===== config.mk =====
export PLATFORM = ihp-sg13g2
export DESIGN_NAME = sequence_generator
export DESIGN_NICKNAME = d
export VERILOG_FILES = /design/src/rtl/sequence_generator.sv
export SDC_FILE = /design/constraint.sdc
export NUM_CORES = 1
export LEC_CHECK = 0
export ABC_AREA = 1
export BUFFER_PORTS_ARGS = -buffer_cell sg13g2_buf_2
export CORE_MARGIN = 20
export CORE_UTILIZATION = 40
export CTS_CLUSTER_DIAMETER = 150
export DETAILED_ROUTE_END_ITERATION = 10
export GPL_ROUTABILITY_DRIVEN = 0
export GPL_TIMING_DRIVEN = 0
export PLACE_DENSITY = 0.58
export SETUP_SLACK_MARGIN = 0.2
export SYNTH_ARGS = -nofsm -noshare
export SYNTH_HDL_FRONTEND = slang
export SYNTH_SLANG_ARGS = --single-unit

===== constraint.sdc =====
create_clock -name clk -period 1.3 [get_ports clk]
set_input_delay 0.195 -clock clk [delete_from_list [all_inputs] [get_ports clk]]
set_output_delay 0.195 -clock clk [all_outputs]
set_load 0.02 [all_outputs]

===== src/rtl/sequence_generator.sv =====
// Serial pattern transmitter: shifts a latched WIDTH-bit pattern out MSB first,
// repeated N passes with optional idle gaps, with start/busy/done handshake.
module sequence_generator #(
    parameter int WIDTH      = 8,
    parameter int REPEAT_W   = 4,
    parameter int GAP_CYCLES = 2
) (
    input  logic                       clk,
    input  logic                       reset,
    input  logic                       start,
    input  logic [WIDTH-1:0]           pattern,
    input  logic [REPEAT_W-1:0]        repeat_count,
    output logic                       w,
    output logic                       w_valid,
    output logic                       busy,
    output logic                       done,
    output logic [$clog2(WIDTH)-1:0]   bit_index,
    output logic [1:0]                 state
);
    localparam int IW = $clog2(WIDTH);
    localparam int GW = (GAP_CYCLES > 1) ? $clog2(GAP_CYCLES) : 1;
    localparam logic [IW-1:0] IDX_MSB  = IW'(WIDTH - 1);
    localparam logic [GW-1:0] GAP_LAST = GW'((GAP_CYCLES > 0) ? GAP_CYCLES - 1 : 0);

    typedef enum logic [1:0] {
        IDLE  = 2'd0,
        SHIFT = 2'd1,
        GAP   = 2'd2,
        DONE  = 2'd3
    } state_t;

    state_t                st_q, st_n;
    logic [IW-1:0]         idx_q, idx_n;
    logic [WIDTH-1:0]      pat_q, pat_n;
    logic [REPEAT_W-1:0]   pass_q, pass_n;
    logic [GW-1:0]         gap_q, gap_n;
    logic                  w_q, w_n;

    always_ff @(posedge clk) begin
        if (reset) begin
            st_q   <= IDLE;
            idx_q  <= '0;
            pat_q  <= '0;
            pass_q <= '0;
            gap_q  <= '0;
            w_q    <= 1'b0;
        end else begin
            st_q   <= st_n;
            idx_q  <= idx_n;
            pat_q  <= pat_n;
            pass_q <= pass_n;
            gap_q  <= gap_n;
            w_q    <= w_n;
        end
    end

    // w is computed one cycle ahead so it leaves a flop alongside the state change
    always_comb begin
        st_n   = st_q;
        idx_n  = idx_q;
        pat_n  = pat_q;
        pass_n = pass_q;
        gap_n  = gap_q;
        w_n    = 1'b0;
        case (st_q)
            IDLE: begin
                if (start) begin
                    st_n   = SHIFT;
                    pat_n  = pattern;
                    pass_n = (repeat_count == '0) ? REPEAT_W'(1) : repeat_count;
                    idx_n  = IDX_MSB;
                    w_n    = pattern[WIDTH-1];
                end
            end
            SHIFT: begin
                if (idx_q != '0) begin
                    idx_n = idx_q - 1'b1;
                    w_n   = pat_q[idx_n];
                end else if (pass_q > REPEAT_W'(1)) begin
                    pass_n = pass_q - 1'b1;
                    if (GAP_CYCLES == 0) begin
                        idx_n = IDX_MSB;
                        w_n   = pat_q[WIDTH-1];
                    end else begin
                        st_n  = GAP;
                        gap_n = GAP_LAST;
                    end
                end else begin
                    st_n = DONE;
                end
            end
            GAP: begin
                if (gap_q == '0) begin
                    st_n  = SHIFT;
                    idx_n = IDX_MSB;
                    w_n   = pat_q[WIDTH-1];
                end else begin
                    gap_n = gap_q - 1'b1;
                end
            end
            DONE: st_n = IDLE;
            default: st_n = IDLE;
        endcase
    end

    assign w         = w_q;
    assign w_valid   = (st_q == SHIFT);
    assign busy      = (st_q == SHIFT) || (st_q == GAP);
    assign done      = (st_q == DONE);
    assign bit_index = idx_q;
    assign state     = st_q;
endmodule


===== ihp-sg13g2_excerpts/config.mk =====
# From ihp-sg13g2/config.mk (excerpt)
# The design's config.mk overrides what is set with ?=.
export DONT_USE_CELLS += \
sg13g2_lgcp_1 \
sg13g2_sighold \
sg13g2_slgcp_1 \
sg13g2_dfrbp_2
export IO_PLACER_V ?= Metal2
export IO_PLACER_H ?= Metal3
export CORE_MARGIN ?= 17.5
export PLACE_DENSITY ?= 0.65
export MIN_ROUTING_LAYER    ?= Metal2
export MAX_ROUTING_LAYER    ?= Metal5

===== ihp-sg13g2_excerpts/tech.lef =====
# From ihp-sg13g2/lef/sg13g2_tech.lef (excerpt)
LAYER Metal2
  TYPE ROUTING ;
  DIRECTION VERTICAL ;
  PITCH 0.48 ;
  WIDTH 0.20 ;
END Metal2
LAYER Metal3
  TYPE ROUTING ;
  DIRECTION HORIZONTAL ;
  PITCH 0.42 ;
  WIDTH 0.20 ;
END Metal3
LAYER Metal4
  TYPE ROUTING ;
  DIRECTION VERTICAL ;
  PITCH 0.48 ;
  WIDTH 0.20 ;
END Metal4
LAYER Metal5
  TYPE ROUTING ;
  DIRECTION HORIZONTAL ;
  PITCH 0.42 ;
  WIDTH 0.20 ;
END Metal5
# From ihp-sg13g2/lef/sg13g2_stdcell.lef (excerpt)
SITE CoreSite
  CLASS CORE ;
  SIZE 0.48 BY 3.78 ;
END CoreSite

===== ihp-sg13g2_excerpts/setRC.tcl =====
# From ihp-sg13g2/setRC.tcl (excerpt)
# Resistance in kohm and capacitance in pF, per um of wire. Final timing uses extracted values instead.
set_layer_rc -layer Metal2 -resistance 2.53519E-03 -capacitance 1.69121E-04
set_layer_rc -layer Metal3 -resistance 1.54329E-03 -capacitance 1.82832E-04
set_layer_rc -layer Metal4 -resistance 6.31424E-04 -capacitance 1.66454E-04
set_layer_rc -layer Metal5 -resistance 6.84051E-04 -capacitance 8.57431E-05
set_wire_rc -signal -resistance 2.07259E-03 -capacitance 1.73072E-04
set_wire_rc -clock -resistance 2.48603E-03 -capacitance 1.44812E-04

===== ihp-sg13g2_excerpts/cells.lib =====
/* Excerpt of the cell library that the flow read, with its values unchanged. It holds, for a
   selection of cell families, the type with the most instances after synthesis of the first run. It
   also covers part of the worst setup path after layout of the first run. Delay tables are given
   for some arcs of that path, cut to the rows and columns near its slews and loads. Everything else
   is left out. */
/* ihp-sg13g2/lib/sg13g2_stdcell_typ_1p20V_25C.lib */
library (sg13g2_stdcell_typ_1p20V_25C) {
  delay_model : table_lookup;
  capacitive_load_unit (1,pf);
  leakage_power_unit : "1pW";
  time_unit : "1ns";
  voltage_unit : "1V";
  nom_temperature : 25;
  nom_voltage : 1.2;
  operating_conditions (sg13g2_stdcell_typ_1p20V_25C) {
    process : 1;
    temperature : 25;
    voltage : 1.2;
  }
  lu_table_template (TIMING_DELAY_7x7ds1) {
    variable_1 : input_net_transition;
    variable_2 : total_output_net_capacitance;
  }
  cell (sg13g2_a21oi_1) {
    area : 9.072;
    cell_leakage_power : 114.477;
    pin (Y) {
      direction : "output";
      function : "!((A1*A2)+B1)";
    }
    pin (A1) {
      direction : "input";
      capacitance : 0.00301392;
    }
    pin (A2) {
      direction : "input";
      capacitance : 0.00304949;
    }
    pin (B1) {
      direction : "input";
      capacitance : 0.00287829;
    }
  }
  cell (sg13g2_buf_4) {
    area : 14.5152;
    pin (X) {
      direction : "output";
      function : "A";
      timing () {
        related_pin : "A";
        timing_sense : positive_unate;
        timing_type : combinational;
        cell_rise (TIMING_DELAY_7x7ds1) {
          index_1 ("0.0186, 0.0966, 0.174");
          index_2 ("0.001, 0.0936");
          values ( \
            "0.0708627, 0.146472", \
            "0.112562, 0.189354", \
            "0.142069, 0.221334" \
          );
        }
      }
    }
    pin (A) {
      direction : "input";
      capacitance : 0.00370215;
    }
  }
  cell (sg13g2_dfrbpq_1) {
    area : 48.9888;
    cell_leakage_power : 510.516;
    pin (Q) {
      direction : "output";
      function : "IQ";
    }
    pin (CLK) {
      direction : "input";
      capacitance : 0.00276968;
    }
    pin (D) {
      direction : "input";
      capacitance : 0.00141962;
    }
    pin (RESET_B) {
      direction : "input";
      capacitance : 0.00508666;
    }
    ff (IQ,IQN) {
      clear : "RESET_B'";
      clocked_on : "CLK";
      next_state : "D";
    }
  }
  cell (sg13g2_dfrbpq_2) {
    area : 50.8032;
    pin (Q) {
      direction : "output";
      function : "IQ";
      timing () {
        related_pin : "CLK";
        timing_sense : non_unate;
        timing_type : rising_edge;
        cell_rise (TIMING_DELAY_7x7ds1) {
          index_1 ("0.0186, 0.0966, 0.174");
          index_2 ("0.001, 0.0468");
          values ( \
            "0.167479, 0.239245", \
            "0.205028, 0.276785", \
            "0.230715, 0.302456" \
          );
        }
      }
    }
    pin (CLK) {
      direction : "input";
      capacitance : 0.00277906;
    }
    pin (D) {
      direction : "input";
      capacitance : 0.00142328;
    }
    pin (RESET_B) {
      direction : "input";
      capacitance : 0.00513072;
    }
    ff (IQ,IQN) {
      clear : "RESET_B'";
      clocked_on : "CLK";
      next_state : "D";
    }
  }
  cell (sg13g2_inv_1) {
    area : 5.4432;
    cell_leakage_power : 63.0032;
    pin (Y) {
      direction : "output";
      function : "!(A)";
    }
    pin (A) {
      direction : "input";
      capacitance : 0.00286745;
    }
  }
  cell (sg13g2_inv_4) {
    area : 10.8864;
    pin (Y) {
      direction : "output";
      function : "!(A)";
      timing () {
        related_pin : "A";
        timing_sense : negative_unate;
        timing_type : combinational;
        cell_fall (TIMING_DELAY_7x7ds1) {
          index_1 ("0.0186, 0.0966, 0.174");
          index_2 ("0.001, 0.0936");
          values ( \
            "0.0162646, 0.0721143", \
            "0.0319803, 0.117677", \
            "0.0399339, 0.151627" \
          );
        }
      }
    }
    pin (A) {
      direction : "input";
      capacitance : 0.0112211;
    }
  }
  cell (sg13g2_nand2_1) {
    area : 7.2576;
    cell_leakage_power : 81.2456;
    pin (Y) {
      direction : "output";
      function : "!(A*B)";
      timing () {
        related_pin : "A";
        timing_sense : negative_unate;
        timing_type : combinational;
        cell_rise (TIMING_DELAY_7x7ds1) {
          index_1 ("0.0186, 0.0966, 0.174");
          index_2 ("0.001, 0.0234, 0.039");
          values ( \
            "0.022718, 0.0868603, 0.130096", \
            "0.0437056, 0.129513, 0.174291", \
            "0.0541793, 0.163308, 0.213434" \
          );
        }
        cell_fall (TIMING_DELAY_7x7ds1) {
          index_1 ("0.0186, 0.0966");
          index_2 ("0.001, 0.0234");
          values ( \
            "0.0301493, 0.124142", \
            "0.0529312, 0.165599" \
          );
        }
      }
    }
    pin (A) {
      direction : "input";
      capacitance : 0.00288593;
    }
    pin (B) {
      direction : "input";
      capacitance : 0.00297812;
    }
  }
  cell (sg13g2_nor2_1) {
    area : 7.2576;
    cell_leakage_power : 82.9235;
    pin (Y) {
      direction : "output";
      function : "!(A+B)";
      timing () {
        related_pin : "B";
        timing_sense : negative_unate;
        timing_type : combinational;
        cell_fall (TIMING_DELAY_7x7ds1) {
          index_1 ("0.0186, 0.0966");
          index_2 ("0.001, 0.0234, 0.039");
          values ( \
            "0.0219387, 0.0737406, 0.108211", \
            "0.0431965, 0.119781, 0.157191" \
          );
        }
      }
    }
    pin (A) {
      direction : "input";
      capacitance : 0.00304068;
    }
    pin (B) {
      direction : "input";
      capacitance : 0.00291906;
    }
  }
}

# [After elaboration in Yosys (flattened, before gate mapping)]
# Cells that the tools add are included.
[totals] wordCells=55 output_inout_bits=9 regBits=19
[classes] n_addsub=3 reduce_logical=12 n_eq_ne=8 magnitude_cmp=2 n_mux=24
[ops] operator="4-bit 2-to-1 mux" n=4
[ops] operator="3-bit 2-to-1 mux" n=3
[ops] operator="3-bit one-hot mux with 3 select lines" n=1
[ops] operator="1-bit 2-to-1 mux" n=8
[ops] operator="2-bit one-hot mux with 4 select lines" n=1
[ops] operator="4-bit one-hot mux with 2 select lines" n=1
[ops] operator="4-bit AND reduction" n=2
[ops] operator="2-bit 2-to-1 mux" n=3
[ops] operator="2-bit != test (second input constant)" n=3
[ops] operator="3-bit AND reduction" n=2
[ops] operator="3-bit nonzero test" n=2
[ops] operator="2-bit == test (second input constant)" n=2
[ops] operator="4-bit by 1-bit greater-than comparator with 1-bit output (second input constant)" n=1
[ops] operator="4-bit logical NOT" n=1
[ops] operator="3-bit by 4-bit less-than comparator with 1-bit output (second input constant)" n=1
[ops] operator="2-bit by 1-bit != test with 1-bit output (second input constant)" n=2
[ops] operator="2-bit nonzero test" n=2
[ops] operator="4-bit by 1-bit subtractor with 4-bit output (second input constant)" n=1
[ops] operator="1-bit binary-select mux with 3-bit select" n=1
[ops] operator="1-bit one-hot mux with 3 select lines" n=1
[ops] operator="3-bit by 1-bit subtractor with 3-bit output (second input constant)" n=1
[ops] operator="2-bit by 1-bit == test with 1-bit output (second input constant)" n=1
[ops] operator="2-bit logical NOT" n=1
[ops] operator="1-bit one-hot mux with 2 select lines" n=1
[ops] operator="3 further kinds" n=3

# [Logic depth before layout (Yosys ltp)]
# Gate-level depths: netlist of the first run.
[depth] word_depth=5 depth_mapped=9 mapped_depth_nobuf=7

# [Worst setup path before layout of the first run]
# Ideal clock, no wire load.
[synth_timing] path_type="register -> register" startpoint="register st_q[0] (netlist: state[0])" endpoint="register pass_q[0]" setup_ps=122 path_stages_with_launch=10 path_buffers=2 setup_slack_ps=314 arrival_time_ps=864 period_less_slack_ps=986 cell_sequence="dfrbpq_1 inv_4 nor2_2 buf_8 nand3_1 nand3_1 buf_4 nand2b_2 nand2_1 nor2_2"
[synth_between] elab_chain_cells=3
[synth_lines] item="start: declaration" line="32" source="state_t st_q, st_n;"
[synth_lines] item="start signal: assignment" line="48" source="st_q <= st_n;"
[synth_lines] item="2-bit by 1-bit == test with 1-bit output *"
[synth_lines] item="named net w_valid" line="14" source="output logic w_valid,"
[synth_lines] item="2-bit by 1-bit != test with 1-bit output (no line) (tied with other cells)"
[synth_lines] item="4-bit AND reduction (no line)"
[synth_lines] item="end signal: assignment" line="51" source="pass_q <= pass_n;"
[synth_lines] item="end: declaration" line="35" source="logic [REPEAT_W-1:0] pass_q, pass_n;"
# Mark *: on every way through the listed nets, which the timed path passes. The rest lies on a longest branch.
# A chain may end at the register's enable or synchronous reset.

# [Final worst setup path of the first run]
[layout_timing] startpoint="register st_q[0] (netlist: state[0])" endpoint="register pass_q[1]"
[layout_between] elab_chain_cells=3
[layout_lines] item="2-bit by 1-bit == test with 1-bit output / 2-bit logical NOT (equally long branches)" line="65" source="case (st_q)"
[layout_lines] item="2-bit by 1-bit != test with 1-bit output (no line) (tied with other cells)"
[layout_lines] item="4-bit AND reduction (no line)"
# Several ways; a longest one is shown, not always the timed one.

# [Use of the excerpt's cells after synthesis of the first run]
[synth_cell_usage] lib_cell="nand2_1" n=33 total_area_um2=239.5
[synth_cell_usage] lib_cell="a21oi_1" n=21 total_area_um2=190.5
[synth_cell_usage] lib_cell="inv_1" n=20 total_area_um2=108.9
[synth_cell_usage] lib_cell="dfrbpq_1" n=19 total_area_um2=930.8
[synth_cell_usage] lib_cell="nor2_1" n=12 total_area_um2=87.1
[synth_cell_usage] lib_cell="buf_4" n=1 total_area_um2=14.5
[synth_cell_usage] lib_cell="inv_4" n=1 total_area_um2=10.9
[synth_cell_usage] lib_cell="types not in the excerpt (11)" n=40 total_area_um2=406.4
[synth_cell_usage] lib_cell="all cells" n=147 total_area_um2=1988.5

# [Cell delays on the worst setup path of the routed design of the first run]
# Extracted parasitics: loads include the wires, and delays are computed at the effective capacitance, not at the whole load.
[layout_path_start] path_type="register -> register" launch_clk_at_ns=0.1803
[layout_path_arcs] lib_cell="dfrbpq_2" arc="CLK to Q" edge_in_out="rise to rise" wire_delay_in_ns=0.0000 input_transition_ns=0.0389 load_pF=0.0214 cell_delay_ns=0.2092 out_arrival_ns=0.3894
[layout_path_arcs] lib_cell="inv_4" arc="A to Y" edge_in_out="rise to fall" wire_delay_in_ns=0.0001 input_transition_ns=0.0555 load_pF=0.0133 cell_delay_ns=0.0329 out_arrival_ns=0.4224
[layout_path_arcs] lib_cell="nor2_2" arc="A to Y" edge_in_out="fall to rise" wire_delay_in_ns=0.0002 input_transition_ns=0.0218 load_pF=0.0125 cell_delay_ns=0.0747 out_arrival_ns=0.4973
[layout_path_arcs] lib_cell="buf_8" arc="A to X" edge_in_out="rise to rise" wire_delay_in_ns=0.0001 input_transition_ns=0.0714 load_pF=0.0242 cell_delay_ns=0.0906 out_arrival_ns=0.5880
[layout_path_arcs] lib_cell="buf_8" arc="A to X" edge_in_out="rise to rise" wire_delay_in_ns=0.0001 input_transition_ns=0.0274 load_pF=0.0365 cell_delay_ns=0.0739 out_arrival_ns=0.6620
[layout_path_arcs] lib_cell="nand3_1" arc="A to Y" edge_in_out="rise to fall" wire_delay_in_ns=0.0004 input_transition_ns=0.0308 load_pF=0.0092 cell_delay_ns=0.0986 out_arrival_ns=0.7609
[layout_path_arcs] lib_cell="nand3_1" arc="A to Y" edge_in_out="fall to rise" wire_delay_in_ns=0.0001 input_transition_ns=0.1012 load_pF=0.0054 cell_delay_ns=0.0666 out_arrival_ns=0.8276
[layout_path_arcs] lib_cell="buf_4" arc="A to X" edge_in_out="rise to rise" wire_delay_in_ns=0.0001 input_transition_ns=0.0541 load_pF=0.0406 cell_delay_ns=0.1222 out_arrival_ns=0.9499
[layout_path_arcs] lib_cell="nand2_1" arc="A to Y" edge_in_out="rise to fall" wire_delay_in_ns=0.0003 input_transition_ns=0.0561 load_pF=0.0048 cell_delay_ns=0.0588 out_arrival_ns=1.0089
[layout_path_arcs] lib_cell="nand2_1" arc="A to Y" edge_in_out="fall to rise" wire_delay_in_ns=0.0000 input_transition_ns=0.0448 load_pF=0.0042 cell_delay_ns=0.0400 out_arrival_ns=1.0490
[layout_path_arcs] lib_cell="nor2_1" arc="B to Y" edge_in_out="rise to fall" wire_delay_in_ns=0.0000 input_transition_ns=0.0525 load_pF=0.0020 cell_delay_ns=0.0340 out_arrival_ns=1.0830
[layout_capture] arrival_time_ns=1.0830 t_required_ns=1.3739 setup_slack_ns=0.2909

==> summary.md, run 1 <==
| Metric | Value |
|---|---|
| Clock Pin Slew Worst Setup and Hold Paths | `0.04 ns` |
| Diodes inserted | `0` |
| Post-synthesis cell count | `147` |
| Mean Syn Cell Area | `13.53 sq um` |
| Post-Syn Area | `1989 sq um` |
| Vias in the first global route | `1025` |
| Total gr overflow | `0` |
| Clock tree from TritonCTS | `built` |
| HPWL after DPL | `2871 um` |
| Core Area | `4503 sq um` |
| Worst path arrival time | `1.08 ns` |
| Die H | `110.5 um` |
| Post-route minimum period | `1.009 ns` |
| Routed Metal3 length | `1596 um` |
| CTS root buffer | `buf_4` |
| Period utilization | `0.7762` |
| Hold bufs inserted after CTS | `0` |
| Max_cap viols | `0` |
| Synth Register Bits | `19` |
| Pin count of the biggest net entering global routing | `9` |
| Metal4 WL | `6 um` |
| Syn-to-layout area delta | `25.46%` |
| Via count | `1000` |
| Fin cells | `202` |
| Count of cell types in the netlist | `18` |
| Critical Path Start Type | `register` |
| CTS Buf Count | `5` |
| Total Routing Usage GR | `0.04249` |
| Taps Inserted | `0` |
| Initial antenna violation count | `0` |
| Most frequent cells in the layout | `nand2_1, buf_2, a21oi_1` |
| WP data required | `1.37 ns` |
| Slew @ Worst Pin | `0.1892 ns` |
| Placed Cells | `191` |
| Finish-stage setup viols | `0` |
| Cell area power density | `616.5 nW/um^2` |
| Max-fanout violation count | `0` |
| Most common cell after layout, fill and taps aside | `nand2_1` |
| IO Count | `24` |
| Rows | `17` |
| Critical path type | `reg -> reg` |
| F_max | `991.0 MHz` |
| Leak | `131.8 nW` |
| Crit path max fanout | `8` |
| HP Class | `in -> reg` |
| Share of cells above drive strength 1 | `0.2228` |
| Fin. max-slew vios | `0` |
| CTS max path bufs | `2` |
| Final net count | `218` |
| Drt drc | `0` |
| Finished Core Util | `0.5540` |
| TNS Setup | `0 ns` |
| Vias per std cell | `4.950` |
| Fin. Hold Viols | `0` |
| Initial core utilization | `0.4416` |
| Yosys warns | `1` |
| Run status | `finished, final reports clean` |
| Clock skew | `0.003384 ns` |
| DRT Pass-1 Iters | `4` |
| Slew headroom | `0.9245` |
| Starting DRT DRC Count | `39` |
| Port bufs | `23` |
| Wire length on Metal2 | `1946 um` |
| Critical path capture point type | `register` |
| Die area | `12210 sq um` |
| First-pass GRT wire length | `5810 um` |
| RSZ-0062 raised after global routing | `yes` |
| Chip width | `110.5 um` |
| Max VDD drop | `6263 uV` |
| Register area share after synthesis | `0.4681` |
| Antenna viol nets, final | `0` |
| Routed WL per cell | `17.56 um` |
| Clock Latency Late Sink | `0.18 ns` |
| Clock Sinks | `19` |
| H-tree depth | `2` |
| Final WL | `3548 um` |
cell type report:
cell class	instances	area [sq um]
sequential	19	938.0
tie	19	137.9
clock buffer	5	72.58
buffer	4	68.95
multi-input combinational	102	865.5
fill	289	2009
timing repair buffer	31	284.9
inverter	21	121.6
clock inverter	1	5.443
power by group:
group	internal (mW)	switching [mW]	total, mW
sequential	0.893	0.0370	0.930
clock	0.144	0.129	0.273
combinational	0.147	0.189	0.335
worst max-delay path, stage by stage (launching register included):
cell and delay [ns]:
dfrbpq_2 0.21, inv_4 0.03, nor2_2 0.07, buf_8 0.09, buf_8 0.07, nand3_1 0.10
nand3_1 0.07, buf_4 0.12, nand2_1 0.06, nand2_1 0.04, nor2_1 0.03
worst paths after layout:
check,depth (start not counted),from,slack [ns],end
max,10,state[0],0.29,pass_q[1]
min,2,reset,0.16,gap_q
max reg2reg,10,state[0],0.29,pass_q[1]
min reg2reg,2,pat_q[2],0.30,pat_q[2]
cell usage after synthesis:
| library cell | instances | area, sq um |
|---|---|---|
| buf_1 | 1 | 7.258 |
| dfrbpq_1 | 19 | 930.8 |
| nor2_2 | 3 | 32.66 |
| nor2b_1 | 3 | 27.22 |
| buf_8 | 2 | 47.17 |
| a21oi_1 | 21 | 190.5 |
| nand2b_2 | 2 | 29.03 |
| a22oi_1 | 1 | 10.85 |
| nand2_1 | 33 | 239.5 |
| inv_4 | 1 | 10.89 |
| nor3_1 | 4 | 36.29 |
| nor2_1 | 12 | 87.09 |
| buf_4 | 1 | 14.52 |
| nand3_1 | 9 | 81.65 |
| tiehi | 1 | 7.258 |
| o21ai_1 | 10 | 90.72 |
| nand2b_1 | 4 | 36.29 |
| inv_1 | 20 | 108.9 |
cell families (layout without fill, tap and decap cells):
logic type	Yosys count	after routing	synth area share
simple gates	70	70	0.2865
compound gates	32	32	0.1469
buf+inv	25	62	0.09489
flops	19	19	0.4681
other cells	1	19	0.003650
metrics by stage:
| stage | hold slack [ns] | setup slack (ns) | power (mW) | instance area (sq um) |
|---|---|---|---|---|
| 2_1_floorplan | 0.2477 | 0.3143 | 1.156 | 2119 |
| 3_3_place_gp | 0.2878 | 0.2849 | 1.244 | 2328 |
| 3_5_place_dp | 0.2899 | 0.08523 | 1.252 | 2350 |
| 4_1_cts | 0.1604 | 0.2049 | 1.534 | 2439 |
| 5_1_grt | 0.1636 | 0.1964 | 1.620 | 2495 |
| 6_report | 0.1595 | 0.2909 | 1.538 | 2495 |
repair_timing:
item	4_1_cts	5_1_grt
resized for setup	2	8
pin swaps	1	3
endpoints found under the setup margin	7	8
setup buffers	1	4
registers in the layout, summed over array words and instances, names as in the netlist:
name,cells
state,2
w,1
bit_index,3
pass_q,4
gap_q,1
pat_q,8
per-layer routing:
layer | part of all wire | GRT usage
Metal5 | 0 | 0
Metal3 | 0.45 | 0.07120
Metal2 | 0.55 | 0.1025
Metal4 | 0.0017 | 0
Power figures use the tool's default switching activity.
==> run 2: changes to the inputs <==
--- a/config.mk
+++ b/config.mk
@@ -13,7 +13,7 @@
 export DETAILED_ROUTE_END_ITERATION = 10
 export GPL_ROUTABILITY_DRIVEN = 0
 export GPL_TIMING_DRIVEN = 0
-export PLACE_DENSITY = 0.58
+export PLACE_DENSITY = 0.61
 export SETUP_SLACK_MARGIN = 0.2
 export SYNTH_ARGS = -nofsm -noshare
 export SYNTH_HDL_FRONTEND = slang
==> constraint.sdc (replaced) <==
create_clock -name clk -period 0.9 [get_ports clk]
set_input_delay 0.135 -clock clk [delete_from_list [all_inputs] [get_ports clk]]
set_output_delay 0.135 -clock clk [all_outputs]
set_load 0.02 [all_outputs]
==> run 2 against run 1 <==
Compared with the run above:
- the flow now finishes with violations (negative setup slack)
- critical endpoint unchanged
- combinational power rose by 120%
- largest power group unchanged
- sequential power rose by 44%
- clock skew fell by 0.0014 ns
- setup slack got worse by 0.36 ns
- critical path type unchanged
==> summary.md, run 2 (synthesis results as in run 1) <==
| Metric | Value |
|---|---|
| Min-delay src | `reset` |
| Chip width | `110.5 um` |
| Fin cells | `217` |
| Post-route cell area | `2930 sq um` |
| First-pass GRT wire length | `6544 um` |
| CTS root buffer | `buf_4` |
| WP data required | `0.98 ns` |
| Max_cap viols | `0` |
| Most common cell after layout, fill and taps aside | `buf_2` |
| Worst Hold Path EP | `pat_q[7]` |
| Diodes inserted | `0` |
| CTS max path bufs | `2` |
| R2R cell count | `10` |
| Clock Pin Slew Worst Setup and Hold Paths | `0.04 ns` |
| Fin. max-slew vios | `0` |
| IO Count | `24` |
| Post-route minimum period | `0.9641 ns` |
| Critical path capture point type | `register` |
| Clock skew | `0.002011 ns` |
| Final WL | `4081 um` |
| Crit path max fanout | `8` |
| Smallest setup slack after layout | `-0.06407 ns` |
| Total gr overflow | `0` |
| Clock Sinks | `19` |
| HP Class | `in -> reg` |
| Hold bufs inserted after CTS | `0` |
| Failing checks | `negative setup slack` |
| Area post-placement | `2364 sq um` |
| Placed Cells | `191` |
| Total design power | `2.469 mW` |
| CP peak stage delay | `0.21 ns` |
| Max-fanout violation count | `0` |
| F_max | `1037 MHz` |
| Drt drc | `0` |
| Syn-to-layout area delta | `47.35%` |
| RSZ-0062 raised after global routing | `yes` |
| Critical-path cell list | `inv_4, nor2_2, buf_8, buf_16, nand3_1, nand3_1, buf_8, nand2_2, nand2_2, nor2_2` |
| RR Endpoint | `pass_q[1]` |
| Slew headroom | `0.9176` |
| Initial core utilization | `0.4416` |
| Slew @ Worst Pin | `0.2065 ns` |
| Die area | `12210 sq um` |
| Period utilization | `1.071` |
| Die H | `110.5 um` |
| Final net count | `233` |
| Initial antenna violation count | `0` |
| Cell area power density | `842.4 nW/um^2` |
| HPWL after DPL | `2960 um` |
| R2R Setup Slk | `-0.06 ns` |
| Finish-stage setup viols | `13` |
| Fin. Hold Viols | `0` |
| Worst r2r src | `state[0]` |
| DRT Pass-1 Iters | `4` |
| Most frequent cells in the layout | `buf_2, nand2_1, tiehi` |
| Clock Latency Late Sink | `0.19 ns` |
| Taps Inserted | `0` |
| Share of cells above drive strength 1 | `0.3733` |
| Clock tree from TritonCTS | `built` |
| H-tree depth | `2` |
| Worst path arrival time | `1.04 ns` |
| Most flop-heavy register | `pat_q` |
| Max reg flops | `8` |
| Origin of the worst setup path | `state[0]` |
| Slowest-stage cell, CP | `dfrbpq_2` |
| Hold Path Depth | `2` |
| Vias in the first global route | `1108` |
| Port bufs | `23` |
| Rows | `17` |
| Critical Path Start Type | `register` |
| Leak | `120.5 nW` |
| Core Area | `4503 sq um` |
| Run status | `finished with violations` |
| Via count | `1101` |
| Antenna viol nets, final | `0` |
| Fin Hold WS | `0.1001 ns` |
| Total Routing Usage GR | `0.04915` |
| Max VDD drop | `10440 uV` |
| Finished Core Util | `0.6507` |
| Pin count of the biggest net entering global routing | `9` |
| Routed WL per cell | `18.81 um` |
| Vias per std cell | `5.074` |
| Critical path type | `reg -> reg` |
| CTS Buf Count | `5` |
| Starting DRT DRC Count | `52` |
## run 2: changes by cell type in the layout (fill, tap and decap cells not counted), sizes merged
cell,delta
buf,+15
## run 2: area by class of cell
cell class,count,area [sq um]
Buffer,4,79.83
Clock buffer,5,72.58
Clock inverter,1,5.443
Fill cell,237,1573
Inverter,21,134.3
Multi-Input combinational cell,102,976.1
Sequential cell,19,938.0
Tie cell,19,137.9
Timing Repair Buffer,46,586.1
## run 2: what timing repair did
item                       CTS  global route
gates cloned                 0             0
resized for setup           34            18
setup buffers               15             5
setup endpoints to repair   22            25
pin swaps                    7             5
## run 2: layer usage
| layer | track usage | routed length (um) | part of all wire | up-vias |
|---|---|---|---|---|
| Metal1 | - | - | - | 602 |
| Metal2 | 0.1299 | 2309 | 0.57 | 481 |
| Metal3 | 0.07385 | 1689 | 0.41 | 18 |
| Metal4 | 0 | 83 | 0.020 | 0 |
| Metal5 | 0 | 0 | 0 | - |
## run 2: power breakdown
group	internal [mW]	switching (mW)
clock	0.207	0.196
combinational	0.368	0.357
sequential	1.29	0.0505
## run 2: worst max path at each step
stage	end	slack (ns)
finish	pass_q[1]	-0.06
detailed placement	w	-0.29
floorplan	pass_q[0]	-0.03
CTS	pass_q[0]	-0.08
global placement	w	-0.10
global route	pass_q[1]	-0.15
## run 2: worst max-delay path: cells and delay by family (launching register included)
family                 cells  cell delay, ns
flip-flops                 1            0.21
AND/OR/NAND/NOR            6            0.38
buffers and inverters      4            0.29
## run 2: through the flow
| stage | setup TNS (ns) | setup WS, ns |
|---|---|---|
| after floorplan | -0.09189 | -0.02593 |
| after global placement | -0.3065 | -0.1035 |
| after detailed placement | -2.126 | -0.2929 |
| after CTS | -0.5200 | -0.08072 |
| after global routing | -1.578 | -0.1486 |
| final | -0.4988 | -0.06407 |
==> run 3: changes to the inputs <==
--- a/config.mk
+++ b/config.mk
@@ -12,8 +12,7 @@
 export CTS_CLUSTER_DIAMETER = 150
 export DETAILED_ROUTE_END_ITERATION = 10
 export GPL_ROUTABILITY_DRIVEN = 0
-export GPL_TIMING_DRIVEN = 0
-export PLACE_DENSITY = 0.61
+export PLACE_DENSITY_LB_ADDON = 0.25
 export SETUP_SLACK_MARGIN = 0.2
 export SYNTH_ARGS = -nofsm -noshare
 export SYNTH_HDL_FRONTEND = slang
==> run 3 against run 2 <==
Compared with the run above:
- the run still ends with negative setup slack unresolved
- combinational power down 3.3%
- cell area down 3.5%
- register-to-register slack about the same
- final cell count down 0.46%
- setup slack better by 0.0085 ns
- sequential power about the same
- clock power up 6.2%
- via count down 1.3%
- core utilization down 2.3 points
- power about the same
- count of clock-buffer cells in the layout up 2
==> summary.md, run 3 (synthesis results as in run 1) <==
| Metric | Value |
|---|---|
| Run status | `finished with violations` |
| Failing checks | `negative setup slack` |
| Starting DRT DRC Count | `71` |
| Port bufs | `23` |
| Most frequent cells in the layout | `buf_2, nand2_1, tiehi` |
| Hold bufs inserted after CTS | `0` |
| Smallest setup slack after layout | `-0.05554 ns` |
| Placed Cells | `198` |
| Core Area | `4503 sq um` |
| Vias per std cell | `5.032` |
| RSZ-0062 raised after global routing | `yes` |
| Rows | `17` |
| Fin. Hold Viols | `0` |
| CP peak stage delay | `0.20 ns` |
| Max-fanout violation count | `0` |
| Pin count of the biggest net entering global routing | `9` |
| Area post-placement | `2415 sq um` |
| Vias in the first global route | `1117` |
| Clock Sinks | `19` |
| CTS root buffer | `buf_4` |
| CP delay by family, top | `buffers and inverters` |
| Antenna viol nets, final | `0` |
| Max reg flops | `8` |
| Syn-to-layout area delta | `42.24%` |
| Worst r2r src | `state[0]` |
| Clock Pin Slew Worst Setup and Hold Paths | `0.04 ns` |
| Combinational Power Share | `0.284` |
| Finished Core Util | `0.6281` |
| Critical Path Start Type | `register` |
| Origin of the worst setup path | `state[0]` |
| Internal power | `1.866 mW` |
| Most common cell after layout, fill and taps aside | `buf_2` |
| RR Endpoint | `pass_q[1]` |
| Taps Inserted | `0` |
| Leak | `121.9 nW` |
| DP Worst Slack | `0.003845 ns` |
| Setup crit end | `w_valid` |
| WP data required | `0.76 ns` |
| Fin. max-slew vios | `0` |
| Most flop-heavy register | `pat_q` |
| Post-route minimum period | `0.9555 ns` |
| Sw power | `600.5 uW` |
| Diodes inserted | `0` |
| Chip width | `110.5 um` |
| Sequential share of power | `0.542` |
| Worst path depth | `6` |
| Worst path arrival time | `0.82 ns` |
| Post-route cell area | `2829 sq um` |
| Buf+Inv Stages, Crit Path | `5` |
| CTS max path bufs | `2` |
| Total Routing Usage GR | `0.04713` |
| Slew @ Worst Pin | `0.1586 ns` |
| Final net count | `230` |
| Total gr overflow | `0` |
| F_max | `1047 MHz` |
| Cell area power density | `871.9 nW/um^2` |
| First-pass GRT wire length | `6444 um` |
| CTS Buf Count | `5` |
| Clock skew | `0.004791 ns` |
| H-tree depth | `2` |
| Sw frac | `0.2435` |
| HPWL after DPL | `3079 um` |
| R2R Setup Slk | `-0.05 ns` |
| Max_cap viols | `0` |
| Finish-stage setup viols | `11` |
| Period utilization | `1.062` |
| Routed WL per cell | `19.06 um` |
| Clk pwr share | `0.174` |
| TNS Setup | `-0.2397 ns` |
| Max VDD drop | `6405 uV` |
| Fin cells | `216` |
| Final WL | `4118 um` |
| R2R cell count | `9` |
| Die H | `110.5 um` |
| Slowest-stage cell, CP | `dfrbpq_2` |
| Slew headroom | `0.9367` |
| DRT Pass-1 Iters | `4` |
| Total design power | `2.466 mW` |
| Die area | `12210 sq um` |
| Share of cells above drive strength 1 | `0.3380` |
| Initial antenna violation count | `0` |
| Crit path max fanout | `6` |
| Clock tree from TritonCTS | `built` |
| Clock Latency Late Sink | `0.19 ns` |
| IO Count | `24` |
| Critical path capture point type | `primary output` |
| Critical-path cell list | `inv_4, nor2_2, buf_1, buf_2, buf_8, buf_16` |
| Critical path type | `reg -> out` |
| Drt drc | `0` |
| Via count | `1087` |
| Fin Hold WS | `0.1095 ns` |
| HP Class | `in -> reg` |
| Initial core utilization | `0.4416` |
[run 3: changes by cell type in the layout (fill, tap and decap cells not counted), sizes merged]
cell | previous run | this run
buf | 55 | 54
[run 3: worst register-to-register path, stage delays in order (launching register included)]
cell	delay, ns
dfrbpq_2	0.20
inv_4	0.03
nor2_2	0.08
buf_1	0.09
buf_2	0.08
buf_8	0.08
nand3_1	0.07
o21ai_1	0.05
nor2b_1	0.11
nor2_1	0.04
[run 3: repair_timing]
action	CTS	global route
pin swaps	6	5
endpoints found under the setup margin	26	25
setup buffers	8	2
resized for setup	25	14
[run 3: how the worst min path moves through the flow]
| stage | start | end | slack (ns) | cells past startpoint |
|---|---|---|---|---|
| after CTS | reset | pat_q[7] | 0.1 | 2 |
| after global routing | pattern[4] | pat_q[4] | 0.11 | 3 |
| after detailed placement | pat_q[7] | pat_q[7] | 0.29 | 2 |
| after floorplan | reset | state[1] | 0.19 | 1 |
| final | pattern[4] | pat_q[4] | 0.11 | 3 |
| after global placement | pat_q[1] | pat_q[1] | 0.28 | 2 |
[run 3: area by class of cell]
class	instances	area, sq um
Fill cell	255	1675
Tie cell	19	137.9
Timing Repair Buffer	47	587.9
Sequential cell	19	938.0
Clock inverter	1	5.443
Inverter	21	128.8
Clock buffer	7	87.09
Multi-Input combinational cell	102	943.5
[run 3: power groups by stage]
stage / registers, mW / logic, mW / clock network (mW)
after floorplan: 1.36 / 0.316 / 0
after global placement: 1.34 / 0.484 / 0
after detailed placement: 1.35 / 0.497 / 0
after CTS: 1.34 / 0.639 / 0.442
after global routing: 1.34 / 0.764 / 0.478
final: 1.34 / 0.701 / 0.429
[run 3: metal layers]
metal,wire [um],global-route usage,up-vias
Metal3,1676,0.07090,30
Metal4,157,0,0
Metal5,0,0,-
Metal2,2284,0.1245,455
Metal1,-,-,602
